File: src/rtl/led_matrix_scanner.sv
// Time-multiplexed LED matrix row scanner with double-buffered frame storage.
// Handshake: load is a one-cycle strobe with no ready; frame_in is captured on every edge where load=1.
module led_matrix_scanner #(
    parameter int ROWS           = 7,
    parameter int COLS           = 5,
    parameter int DIV            = 1000,
    parameter int BLANK          = 2,
    parameter bit ROW_ACTIVE_LOW = 1'b0,
    parameter bit COL_ACTIVE_LOW = 1'b0
) (
    input  logic                     clk,
    input  logic                     rst_n,
    input  logic                     en,
    input  logic                     load,
    input  logic [ROWS*COLS-1:0]     frame_in,
    output logic [ROWS-1:0]          row_sel,
    output logic [COLS-1:0]          col_out,
    output logic [$clog2(ROWS)-1:0]  row_idx,
    output logic                     frame_done,
    output logic [1:0]               dbg_state
);

    localparam int RW   = $clog2(ROWS);
    localparam int TMAX = (DIV > BLANK) ? DIV : BLANK;
    localparam int TW   = (TMAX > 1) ? $clog2(TMAX) : 1;
    localparam logic [TW-1:0] T_DIV_END   = TW'(DIV - 1);
    localparam logic [TW-1:0] T_BLANK_END = TW'(BLANK - 1);
    localparam logic [RW-1:0] ROW_LAST    = RW'(ROWS - 1);

    // Encoding is visible on dbg_state: 0 = IDLE, 1 = BLANK, 2 = SHOW.
    typedef enum logic [1:0] {
        S_IDLE  = 2'd0,
        S_BLANK = 2'd1,
        S_SHOW  = 2'd2
    } state_t;

    state_t                 r_state;
    state_t                 w_state_nxt;
    logic [TW-1:0]          r_timer;
    logic [TW-1:0]          w_timer_nxt;
    logic [RW-1:0]          r_row;
    logic [RW-1:0]          w_row_nxt;
    logic                   w_boundary;
    logic [ROWS*COLS-1:0]   r_pending;
    logic [ROWS*COLS-1:0]   r_display;
    logic                   r_pending_valid;
    logic                   r_frame_done;
    logic                   w_lit;

    always_ff @(posedge clk or negedge rst_n) begin
        if (!rst_n) begin
            r_state <= S_IDLE;
            r_timer <= '0;
            r_row   <= '0;
        end else begin
            r_state <= w_state_nxt;
            r_timer <= w_timer_nxt;
            r_row   <= w_row_nxt;
        end
    end

    always_comb begin
        w_state_nxt = r_state;
        w_timer_nxt = r_timer;
        w_row_nxt   = r_row;
        w_boundary  = 1'b0;
        if (!en) begin
            w_state_nxt = S_IDLE;
            w_timer_nxt = '0;
            w_row_nxt   = '0;
        end else begin
            case (r_state)
                S_IDLE: begin
                    w_state_nxt = S_BLANK;
                    w_timer_nxt = '0;
                end
                S_BLANK: begin
                    if (r_timer == T_BLANK_END) begin
                        w_state_nxt = S_SHOW;
                        w_timer_nxt = '0;
                    end else begin
                        w_timer_nxt = r_timer + 1'b1;
                    end
                end
                S_SHOW: begin
                    if (r_timer == T_DIV_END) begin
                        w_state_nxt = S_BLANK;
                        w_timer_nxt = '0;
                        if (r_row == ROW_LAST) begin
                            w_row_nxt  = '0;
                            w_boundary = 1'b1;
                        end else begin
                            w_row_nxt = r_row + 1'b1;
                        end
                    end else begin
                        w_timer_nxt = r_timer + 1'b1;
                    end
                end
                default: w_state_nxt = S_IDLE;
            endcase
        end
    end

    // A load coinciding with the frame boundary bypasses pending so the newest frame wins.
    always_ff @(posedge clk or negedge rst_n) begin
        if (!rst_n) begin
            r_pending       <= '0;
            r_display       <= '0;
            r_pending_valid <= 1'b0;
            r_frame_done    <= 1'b0;
        end else begin
            r_frame_done <= w_boundary;
            if (load) begin
                r_pending       <= frame_in;
                r_pending_valid <= 1'b1;
            end
            if (w_boundary) begin
                if (load) begin
                    r_display       <= frame_in;
                    r_pending_valid <= 1'b0;
                end else if (r_pending_valid) begin
                    r_display       <= r_pending;
                    r_pending_valid <= 1'b0;
                end
            end else if (r_state == S_IDLE && load) begin
                r_display <= frame_in;
            end
        end
    end

    assign w_lit = (r_state == S_SHOW);

    always_comb begin
        row_sel = {ROWS{ROW_ACTIVE_LOW}};
        col_out = {COLS{COL_ACTIVE_LOW}};
        if (w_lit) begin
            row_sel = (ROWS'(1) << r_row) ^ {ROWS{ROW_ACTIVE_LOW}};
            col_out = r_display[r_row*COLS +: COLS] ^ {COLS{COL_ACTIVE_LOW}};
        end
    end

    assign row_idx    = r_row;
    assign frame_done = r_frame_done;
    assign dbg_state  = r_state;

endmodule

File: config.mk
export PLATFORM = ihp-sg13g2
export DESIGN_NAME = led_matrix_scanner
export DESIGN_NICKNAME = d
export VERILOG_FILES = /design/src/rtl/led_matrix_scanner.sv
export SDC_FILE = /design/constraint.sdc
export NUM_CORES = 1
export LEC_CHECK = 0
export ABC_AREA = 0
export BUFFER_PORTS_ARGS = -buffer_cell sg13g2_buf_4
export CAP_MARGIN = 10
export CORE_MARGIN = 20
export CORE_UTILIZATION = 55
export CTS_CLUSTER_DIAMETER = 200
export DETAILED_ROUTE_END_ITERATION = 16
export GPL_TIMING_DRIVEN = 1
export PLACE_DENSITY = 0.79
export REMOVE_ABC_BUFFERS = 1
export SKIP_LAST_GASP = 1
export SLEW_MARGIN = 20
export SYNTH_ARGS = -nofsm -noshare
export SYNTH_HDL_FRONTEND = slang
export SYNTH_SLANG_ARGS = --single-unit
File: constraint.sdc
create_clock -name clk -period 2.5 [get_ports clk]
set_input_delay 0.125 -clock clk [delete_from_list [all_inputs] [get_ports clk]]
set_output_delay 0.125 -clock clk [all_outputs]
set_load 0.02 [all_outputs]
==> results.sh, run 1 <==
export IMPL_place_detailed_hpwl_um=9740
export IMPL_synthDistinctLibCells=27
export IMPL_total_power_uw=3340
export IMPL_grt_pass1_vias=3132
export IMPL_grt_antenna_before_repair=0
export IMPL_clock_fmax_mhz=523
export IMPL_peakVddDrop_v=0.00976
export IMPL_seq_power_share=0.647
export IMPL_vias_per_cell=6.23
export IMPL_hold_viol=0
export IMPL_gp_congestion=0.507
export IMPL_cts_root_buf="buf_4"
export IMPL_drc=0
export IMPL_power_density_nw_per_um2=350
export IMPL_portBuffers=56
export IMPL_end_kind="flop"
export IMPL_clock_power_share=0.254
export IMPL_ys_ff_latch=87
export IMPL_cts_buffer_depth=2
export IMPL_nWellTaps=0
export IMPL_place_inst=402
export IMPL_num_vias=2898
export IMPL_multi_input_area_um2=3110
export IMPL_hold_class="in2reg"
export IMPL_setup_viol=0
export IMPL_fin_crit_sh=0.765
export IMPL_grt_util_all_layers=0.0773
export IMPL_post_cts_resized=0
export IMPL_coreArea_um2=13300
export IMPL_synth_avg_cell_area_um2=23.2
export IMPL_cts_htree_levels=4
export IMPL_drt_pre_antenna_iters=4
export IMPL_seq_area_frac_synth=0.560
export IMPL_regArea_um2=4260
export IMPL_grt_pass1_wl_um=21100
export IMPL_grt_ovfl_total=0
export IMPL_critPathKind="reg2reg"
export IMPL_wirelength_um=13300
export IMPL_diodes=0
export IMPL_wl_per_cell_um=28.7
export IMPL_startpoint_type="flop"
export IMPL_worst_pin_slew_ns=0.384
export IMPL_cts_sinks=87
export IMPL_relSlewSlack=0.847
export IMPL_syn2layout_area_growth_pct=25.3
export IMPL_p_int_uw=2800
export IMPL_rsz0062_at_grt="no"
export IMPL_start_util=0.573
export IMPL_cts_buffers=17
export IMPL_drt_iter0_drc=126
export IMPL_failed_checks="max-fanout violations"
export IMPL_switching_share=0.160
export IMPL_critical_path_arrival_ns=2.13
export IMPL_clk_pin_slew_ns=0.04
export IMPL_slew_viol_final=0
export IMPL_netlist_area_um2=7620
export IMPL_nFillCells=535
export IMPL_synth_cells=328
export IMPL_ios=57
export IMPL_drv_fanout=1
export IMPL_drive_above_1_share=0.166
export IMPL_leakage_uw=0.320
export IMPL_die_area_um2=24900
export IMPL_grt_max_degree=17
export IMPL_combinationalPowerShare=0.099
export IMPL_period_minus_slack_ns=1.91
export IMPL_status="finished with violations"
export IMPL_power_switching_uw=534
export IMPL_clock_skew_final_ns=0.00362
export IMPL_rows=30
export IMPL_clk_latency_ns=0.34
export IMPL_crit_required_ns=2.72
export IMPL_cp_max_fo=8
export IMPL_die_w_um=158
export IMPL_cts_tree="done"
export IMPL_cts_setup_buffers=0
export IMPL_final_cells=465
export IMPL_die_h_um=158
export IMPL_whs_ns=0.0292
export IMPL_antenna_left=0
export IMPL_maxCapViolations=0
export IMPL_ys_warn_count=1
export IMPL_fin_nets=497
-- metal layers --
layer   vias up  wire length [um]  GRT usage
Metal5        -                 0          0
Metal4        0               263          0
Metal2     1310              7460      0.204
Metal3       66              5620      0.115
Metal1     1522                 -          -
-- path summary, 6_finish.rpt --
kind	endpoint	cells after the start	slack (ns)	from
min	r_pending[32]	2	0.03	load
min reg2reg	r_display[15]	1	0.32	r_display[15]
max in group asynchronous	r_display[23]	5	1.40	rst_n
max reg2reg	r_display[21]	7	0.59	dbg_state[1]
max	r_display[21]	7	0.59	dbg_state[1]
min in group asynchronous	r_pending[1]	2	0.35	rst_n
-- sequential cells by signal, summed over array words and instances, names as in the netlist --
register         cells
r_pending_valid      1
row_idx              3
r_timer             10
frame_done           1
r_pending           35
r_display           35
dbg_state            2
-- cell families (layout without fill, tap and decap cells) --
| group | after synthesis | in the layout | synth area share |
|---|---|---|---|
| AOI/OAI and AO/OA | 19 | 19 | 0.0243 |
| xor gates and xnor gates | 8 | 8 | 0.0152 |
| buffers and inverters | 26 | 163 | 0.0326 |
| DFF | 87 | 87 | 0.560 |
| muxes | 111 | 111 | 0.278 |
| and+or+nand+nor | 77 | 77 | 0.0908 |
-- through the flow --
stage	area, um^2	worst slack, ns	TNS, ns	utilization
final	9540	0.586	0	0.718
after global routing	9540	0.445	0	0.718
after CTS	9540	0.589	0	0.718
after detailed placement	8500	0.627	0	0.640
after global placement	8500	0.690	0	0.640
after floorplan	7410	-0.412	-14.41	-
-- layout by cell type, fill, tap and decap left out, types with 9 or more instances in the layout --
master,instances
dlygate4sd3_1,37
buf_8,16
buf_4,58
nor2_1,17
dfrbpq_1,87
buf_1,36
nand2_1,21
o21ai_1,9
mux2_1,106
inv_1,16
-- worst max-delay path: stages (launching register included) --
cell and delay (ns):
dfrbpq_1 0.26, nand2b_1 0.24, nor3_2 0.31, and3_2 0.23
o21ai_1 0.16, buf_1 0.20, buf_1 0.21, mux2_1 0.18
-- power groups by stage --
stage / Sequential [uW] / Combinational [uW] / Clock, uW
global route: 2170 / 354 / 912
floorplan: 2150 / 199 / 0
detailed placement: 2180 / 291 / 0
finish: 2160 / 329 / 848
global placement: 2170 / 283 / 0
CTS: 2160 / 330 / 864
-- cell usage after synthesis, drive strengths merged --
cell / count / area, um^2
a21oi: 3 / 27.2
nand2b: 2 / 18.1
and3: 5 / 63.5
nand2: 21 / 152
xnor2: 7 / 102
nand3: 7 / 63.5
nor3: 2 / 25.4
nor2: 17 / 123
and4: 1 / 14.5
nand3b: 1 / 12.7
dfrbpq: 87 / 4260
buf: 19 / 210
mux2: 106 / 1920
o21ai: 9 / 81.6
nor2b: 5 / 45.4
inv: 7 / 38.1
mux4: 5 / 191
or2: 2 / 18.1
and2: 5 / 45.4
nor4: 6 / 76.2
a22oi: 7 / 75.9
xor2: 1 / 14.5
nand4: 3 / 32.7
-- area by class of cell --
cell class,count,area share
Multi-Input combinational cell,215,0.326
Sequential cell,87,0.447
Clock buffer,17,0.0411
Inverter,7,0.00399
Timing Repair Buffer,130,0.177
Clock inverter,9,0.00514
-- what timing repair did --
action / 4_1_cts / 5_1_grt
endpoints found under the setup margin: 0 / 0
hold buffers: 37 / 0
endpoints found under the hold margin: 45 / 0
Note: power is estimated with default switching activity, not from simulation.
==> run 2: changes to the inputs <==
- clock period: 2.5 -> 1.95 ns (I/O delays scaled with it)
==> run 2 against run 1 <==
- the flow still finishes with violations (max-fanout violations)
- critical path type is now reg2out
- largest cell class unchanged
- global-route usage down 0.34 points
- hold slack better by 0.29 ns
- highest routed layer is now Metal5
- first-iteration DRC count up 16%
- clock power up 29%
==> results.sh, run 2 (synthesized netlist as in run 1, its figures left out) <==
export IMPL_status="finished with violations"
export IMPL_failed_checks="max-fanout violations"
export IMPL_grt_util_all_layers=0.0739
export IMPL_cp_buffers_inverters=3
export IMPL_clk_latency_ns=0.34
export IMPL_wirelength_um=12700
export IMPL_drive_above_1_share=0.162
export IMPL_cts_sinks=87
export IMPL_clock_skew_final_ns=0.00336
export IMPL_place_inst=409
export IMPL_maxCapViolations=0
export IMPL_setup_slack_ns=0.236
export IMPL_diodes=0
export IMPL_p_int_uw=3600
export IMPL_peakVddDrop_v=0.0124
export IMPL_power_density_nw_per_um2=444
export IMPL_wl_per_cell_um=26.6
export IMPL_slew_viol_final=0
export IMPL_grt_ovfl_total=0
export IMPL_drt_pre_antenna_iters=4
export IMPL_final_common_cell="mux2_1"
export IMPL_grt_pass1_wl_um=20400
export IMPL_crit_family="buffers and inverters"
export IMPL_coreArea_um2=13300
export IMPL_cts_buffers=17
export IMPL_pre_cts_ws_ns=0.273
export IMPL_startpoint="row_idx[0]"
export IMPL_worst_pin_slew_ns=0.393
export IMPL_metal4_usage=0
export IMPL_setup_viol=0
export IMPL_ios=57
export IMPL_drv_fanout=1
export IMPL_end_kind="primary output"
export IMPL_seq_power_share=0.646
export IMPL_grt_antenna_before_repair=0
export IMPL_critPathKind="reg2out"
export IMPL_gp_congestion=0.507
export IMPL_die_w_um=158
export IMPL_combinationalPowerShare=0.100
export IMPL_ctsHoldBuffers=39
export IMPL_fin_crit_sh=0.879
export IMPL_hold_viol=0
export IMPL_r2r_start="r_timer[7]"
export IMPL_crit_path_frequent_cell="buf_1"
export IMPL_cp_slowest_stage_delay_ns=0.28
export IMPL_leakage_uw=0.313
export IMPL_relSlewSlack=0.843
export IMPL_grt_pass1_vias=3156
export IMPL_drc=0
export IMPL_die_area_um2=24900
export IMPL_nWellTaps=0
export IMPL_cts_tree="done"
export IMPL_metal2_usage=0.191
export IMPL_clock_fmax_mhz=583
export IMPL_grt_most_used_layer="Metal2"
export IMPL_vias_per_cell=6.04
export IMPL_antenna_left=0
export IMPL_hold_class="reg2reg"
export IMPL_clk_pin_slew_ns=0.03
export IMPL_die_h_um=158
export IMPL_post_cts_resized=0
export IMPL_rsz0062_at_grt="no"
export IMPL_cts_htree_levels=4
export IMPL_portBuffers=56
export IMPL_place_detailed_hpwl_um=9500
export IMPL_grt_max_degree=17
export IMPL_metal3_usage=0.114
export IMPL_layout_common_cells="106 x mux2_1, 87 x dfrbpq_1, 57 x buf_4"
export IMPL_cp_max_fo=7
export IMPL_reg_largest_list="r_display x35, r_pending x35, r_timer x10"
export IMPL_total_power_uw=4280
export IMPL_crit_required_ns=1.85
export IMPL_fin_nets=507
export IMPL_cts_root_buf="buf_4"
export IMPL_num_vias=2870
export IMPL_rows=30
export IMPL_final_cells=475
export IMPL_syn2layout_area_growth_pct=26.5
export IMPL_cp_slowest_cell="mux4_1"
export IMPL_power_switching_uw=680
export IMPL_switching_share=0.159
export IMPL_start_util=0.573
export IMPL_clock_power_share=0.254
export IMPL_cp_cell_sequence="buf_1 > buf_1 > mux4_1 > nand2_1 > nand3_1 > buf_4"
export IMPL_cts_setup_buffers=0
export IMPL_period_minus_slack_ns=1.71
export IMPL_drt_iter0_drc=146
export IMPL_startpoint_type="flop"
export IMPL_hold_start="r_pending[22]"
export IMPL_critical_path_arrival_ns=1.62
export IMPL_cts_buffer_depth=2
## run 2: changes by cell type in the layout (fill, tap and decap cells not counted)
cell / change
buf_1: +7
buf_2: +1
buf_4: -1
dlygate4sd3_1: +3
## run 2: power groups by stage
stage               clock network (uW)  logic [uW]  registers [uW]
finish                            1090         427            2770
global route                      1170         461            2780
CTS                               1100         427            2770
detailed placement                   0         373            2790
global placement                     0         364            2780
floorplan                            0         255            2760
## run 2: per-stage QoR
step / TNS (ns) / area [um^2] / hold WS [ns] / util
after floorplan: -33.66 / 7410 / 0.184 / -
after global placement: 0 / 8540 / 0.296 / 0.643
after detailed placement: 0 / 8540 / 0.297 / 0.643
after CTS: 0 / 9620 / 0.00230 / 0.724
after global routing: 0 / 9630 / 0.314 / 0.725
final: 0 / 9630 / 0.317 / 0.725
## run 2: final cells by class
type	count	area [um^2]
Clock buffer	17	392
Timing Repair Buffer	140	1790
Fill cell	543	3650
Sequential cell	87	4260
Inverter	7	38.1
Clock inverter	9	49.0
Multi-Input combinational cell	215	3110
## run 2: worst reg2reg max path, stage delays in order, from the launching register on
cell      delay [ns]
dfrbpq_1        0.22
nand4_1         0.20
nor4_2          0.32
and3_2          0.23
o21ai_1         0.21
buf_1           0.22
mux2_1          0.17
## run 2: routing by layer
layer / share of wire / wire length (um)
Metal2: 0.55 / 6900
Metal3: 0.44 / 5520
Metal4: 0.017 / 210
Metal5: 0.0020 / 25
## run 2: worst paths after layout
check	to	slack, ns	depth (start not counted)
worst max-delay path	col_out[2]	0.24	6
worst min-delay path	r_pending[22]	0.32	1
worst max register to register	r_display[17]	0.24	6
worst min register to register	r_pending[22]	0.32	1
max in group asynchronous	r_pending[10]	0.96	5
min in group asynchronous	r_pending[6]	0.35	2
==> run 3: changes to the inputs <==
- BUFFER_PORTS_ARGS: -buffer_cell sg13g2_buf_4 -> -buffer_cell sg13g2_buf_1
==> run 3 against run 2 <==
- the run still ends with max-fanout violations unresolved
- die area is the same
- critical path depth unchanged
- combinational power down 7.5%
- clock skew up 0.0082 ns
- sequential cell count did not move
==> results.sh, run 3 (synthesized netlist as in run 1, its figures left out) <==
export IMPL_status="finished with violations"
export IMPL_failed_checks="max-fanout violations"
export IMPL_diodes=0
export IMPL_cts_tree="done"
export IMPL_crit_path_frequent_cell="buf_1"
export IMPL_end_kind="primary output"
export IMPL_place_inst=411
export IMPL_drt_pre_antenna_iters=4
export IMPL_leakage_uw=0.329
export IMPL_slew_viol_final=0
export IMPL_final_common_cell="mux2_1"
export IMPL_seq_power_share=0.652
export IMPL_grt_max_degree=17
export IMPL_clock_skew_final_ns=0.0116
export IMPL_place_detailed_hpwl_um=9900
export IMPL_cts_htree_levels=4
export IMPL_vias_per_cell=6.25
export IMPL_drt_iter0_drc=140
export IMPL_worst_pin_slew_ns=0.442
export IMPL_final_cells=473
export IMPL_maxCapViolations=0
export IMPL_cts_buffer_depth=2
export IMPL_setup_viol=0
export IMPL_cp_cell_sequence="buf_1 > buf_1 > mux4_1 > nand2_1 > nand3_1 > buf_1"
export IMPL_reg_largest_list="r_display x35, r_pending x35, r_timer x10"
export IMPL_fin_nets=505
export IMPL_grt_antenna_before_repair=0
export IMPL_power_switching_uw=678
export IMPL_syn2layout_area_growth_pct=20.7
export IMPL_clk_latency_ns=0.34
export IMPL_critPathKind="reg2out"
export IMPL_final_util=0.692
export IMPL_grt_util_all_layers=0.0766
export IMPL_hold_class="in2async"
export IMPL_drv_fanout=1
export IMPL_stdcell_area_um2=9190
export IMPL_p_int_uw=3570
export IMPL_rrSetupSlack_ns=0.28
export IMPL_start_util=0.573
export IMPL_setup_slack_ns=0.212
export IMPL_layout_common_cells="106 x mux2_1, 99 x buf_1, 87 x dfrbpq_1"
export IMPL_tns_ns=0
export IMPL_nWellTaps=0
export IMPL_relSlewSlack=0.824
export IMPL_antenna_left=0
export IMPL_pre_cts_ws_ns=0.262
export IMPL_cp_slowest_stage_delay_ns=0.30
export IMPL_combinationalPowerShare=0.093
export IMPL_cp_slowest_cell="buf_1"
export IMPL_crit_required_ns=1.85
export IMPL_rsz0062_at_grt="no"
export IMPL_drc=0
export IMPL_cts_buffers=17
export IMPL_die_area_um2=24900
export IMPL_grt_pass1_vias=3227
export IMPL_cts_root_buf="buf_4"
export IMPL_metal3_length_um=5670
export IMPL_wl_metal2_um=7230
export IMPL_power_density_nw_per_um2=462
export IMPL_grt_pass1_wl_um=21000
export IMPL_die_h_um=158
export IMPL_critical_path_arrival_ns=1.64
export IMPL_metal4_length_um=316
export IMPL_coreArea_um2=13300
export IMPL_peakVddDrop_v=0.00360
export IMPL_clock_power_share=0.255
export IMPL_placed_cell_area_um2=8160
export IMPL_drive_above_1_share=0.0486
export IMPL_startpoint_type="flop"
export IMPL_cp_max_fo=8
export IMPL_fin_crit_sh=0.891
export IMPL_die_w_um=158
export IMPL_hold_viol=0
export IMPL_ios=57
export IMPL_grt_ovfl_total=0
export IMPL_wirelength_um=13200
export IMPL_gp_congestion=0.504
export IMPL_clk_pin_slew_ns=0.03
export IMPL_cts_setup_buffers=0
export IMPL_period_minus_slack_ns=1.74
export IMPL_rows=30
export IMPL_switching_share=0.160
export IMPL_clock_fmax_mhz=575
export IMPL_cts_sinks=87
export IMPL_portBuffers=56
export IMPL_num_vias=2955
export IMPL_wl_per_cell_um=27.9
==> run 3: stage by stage <==
| stage | power, uW | hold WS (ns) |
|---|---|---|
| after global routing | 4380 | 0.0288 |
| after detailed placement | 3140 | 0.302 |
| after floorplan | 3020 | 0.184 |
| after CTS | 4260 | 0.00145 |
| final | 4240 | 0.0447 |
| after global placement | 3120 | 0.300 |
==> run 3: cell type report <==
| cell class | count | area, um^2 |
|---|---|---|
| Clock buffer | 17 | 392 |
| Clock inverter | 9 | 49.0 |
| Timing Repair Buffer | 138 | 1340 |
| Sequential cell | 87 | 4260 |
| Inverter | 7 | 38.1 |
| Multi-Input combinational cell | 215 | 3110 |
| Fill cell | 574 | 4090 |
==> run 3: critical path: cells and delay by family (launching register included) <==
kind / cells / cell delay (ns)
flip-flops: 1 / 0.24
multiplexers: 1 / 0.30
AND/OR/NAND/NOR: 2 / 0.13
buffers and inverters: 3 / 0.64
==> run 3: path summary, 6_finish.rpt <==
kind,startpoint,to,cells after the start
worst max-delay path,row_idx[0],col_out[2],6
worst min-delay path,rst_n,r_pending[11],1
worst max register to register,r_timer[6],r_display[24],7
worst min register to register,r_display[6],r_display[6],1
max in group asynchronous,rst_n,r_display[18],4
min in group clk,load,r_pending_valid,3
==> run 3: power groups by stage <==
stage	Sequential [uW]	Clock [uW]	Combinational [uW]
global placement	2780	0	336
CTS	2770	1100	394
finish	2770	1080	395
global route	2780	1170	428
detailed placement	2790	0	349
floorplan	2760	0	255
==> run 3: repair_timing <==
| action | in CTS | in global routing |
|---|---|---|
| endpoints found under the setup margin | 0 | 0 |
| hold buffers | 35 | 1 |
| hold endpoints to repair | 35 | 1 |
| gates resized for setup | 0 | 0 |
==> run 3: routing by layer <==
metal | up-vias | part of all wire | global-route usage
Metal1 | 1534 | - | -
Metal2 | 1372 | 0.55 | 0.193
Metal3 | 49 | 0.43 | 0.119
Metal4 | 0 | 0.024 | 0.00299
Metal5 | - | 0 | 0
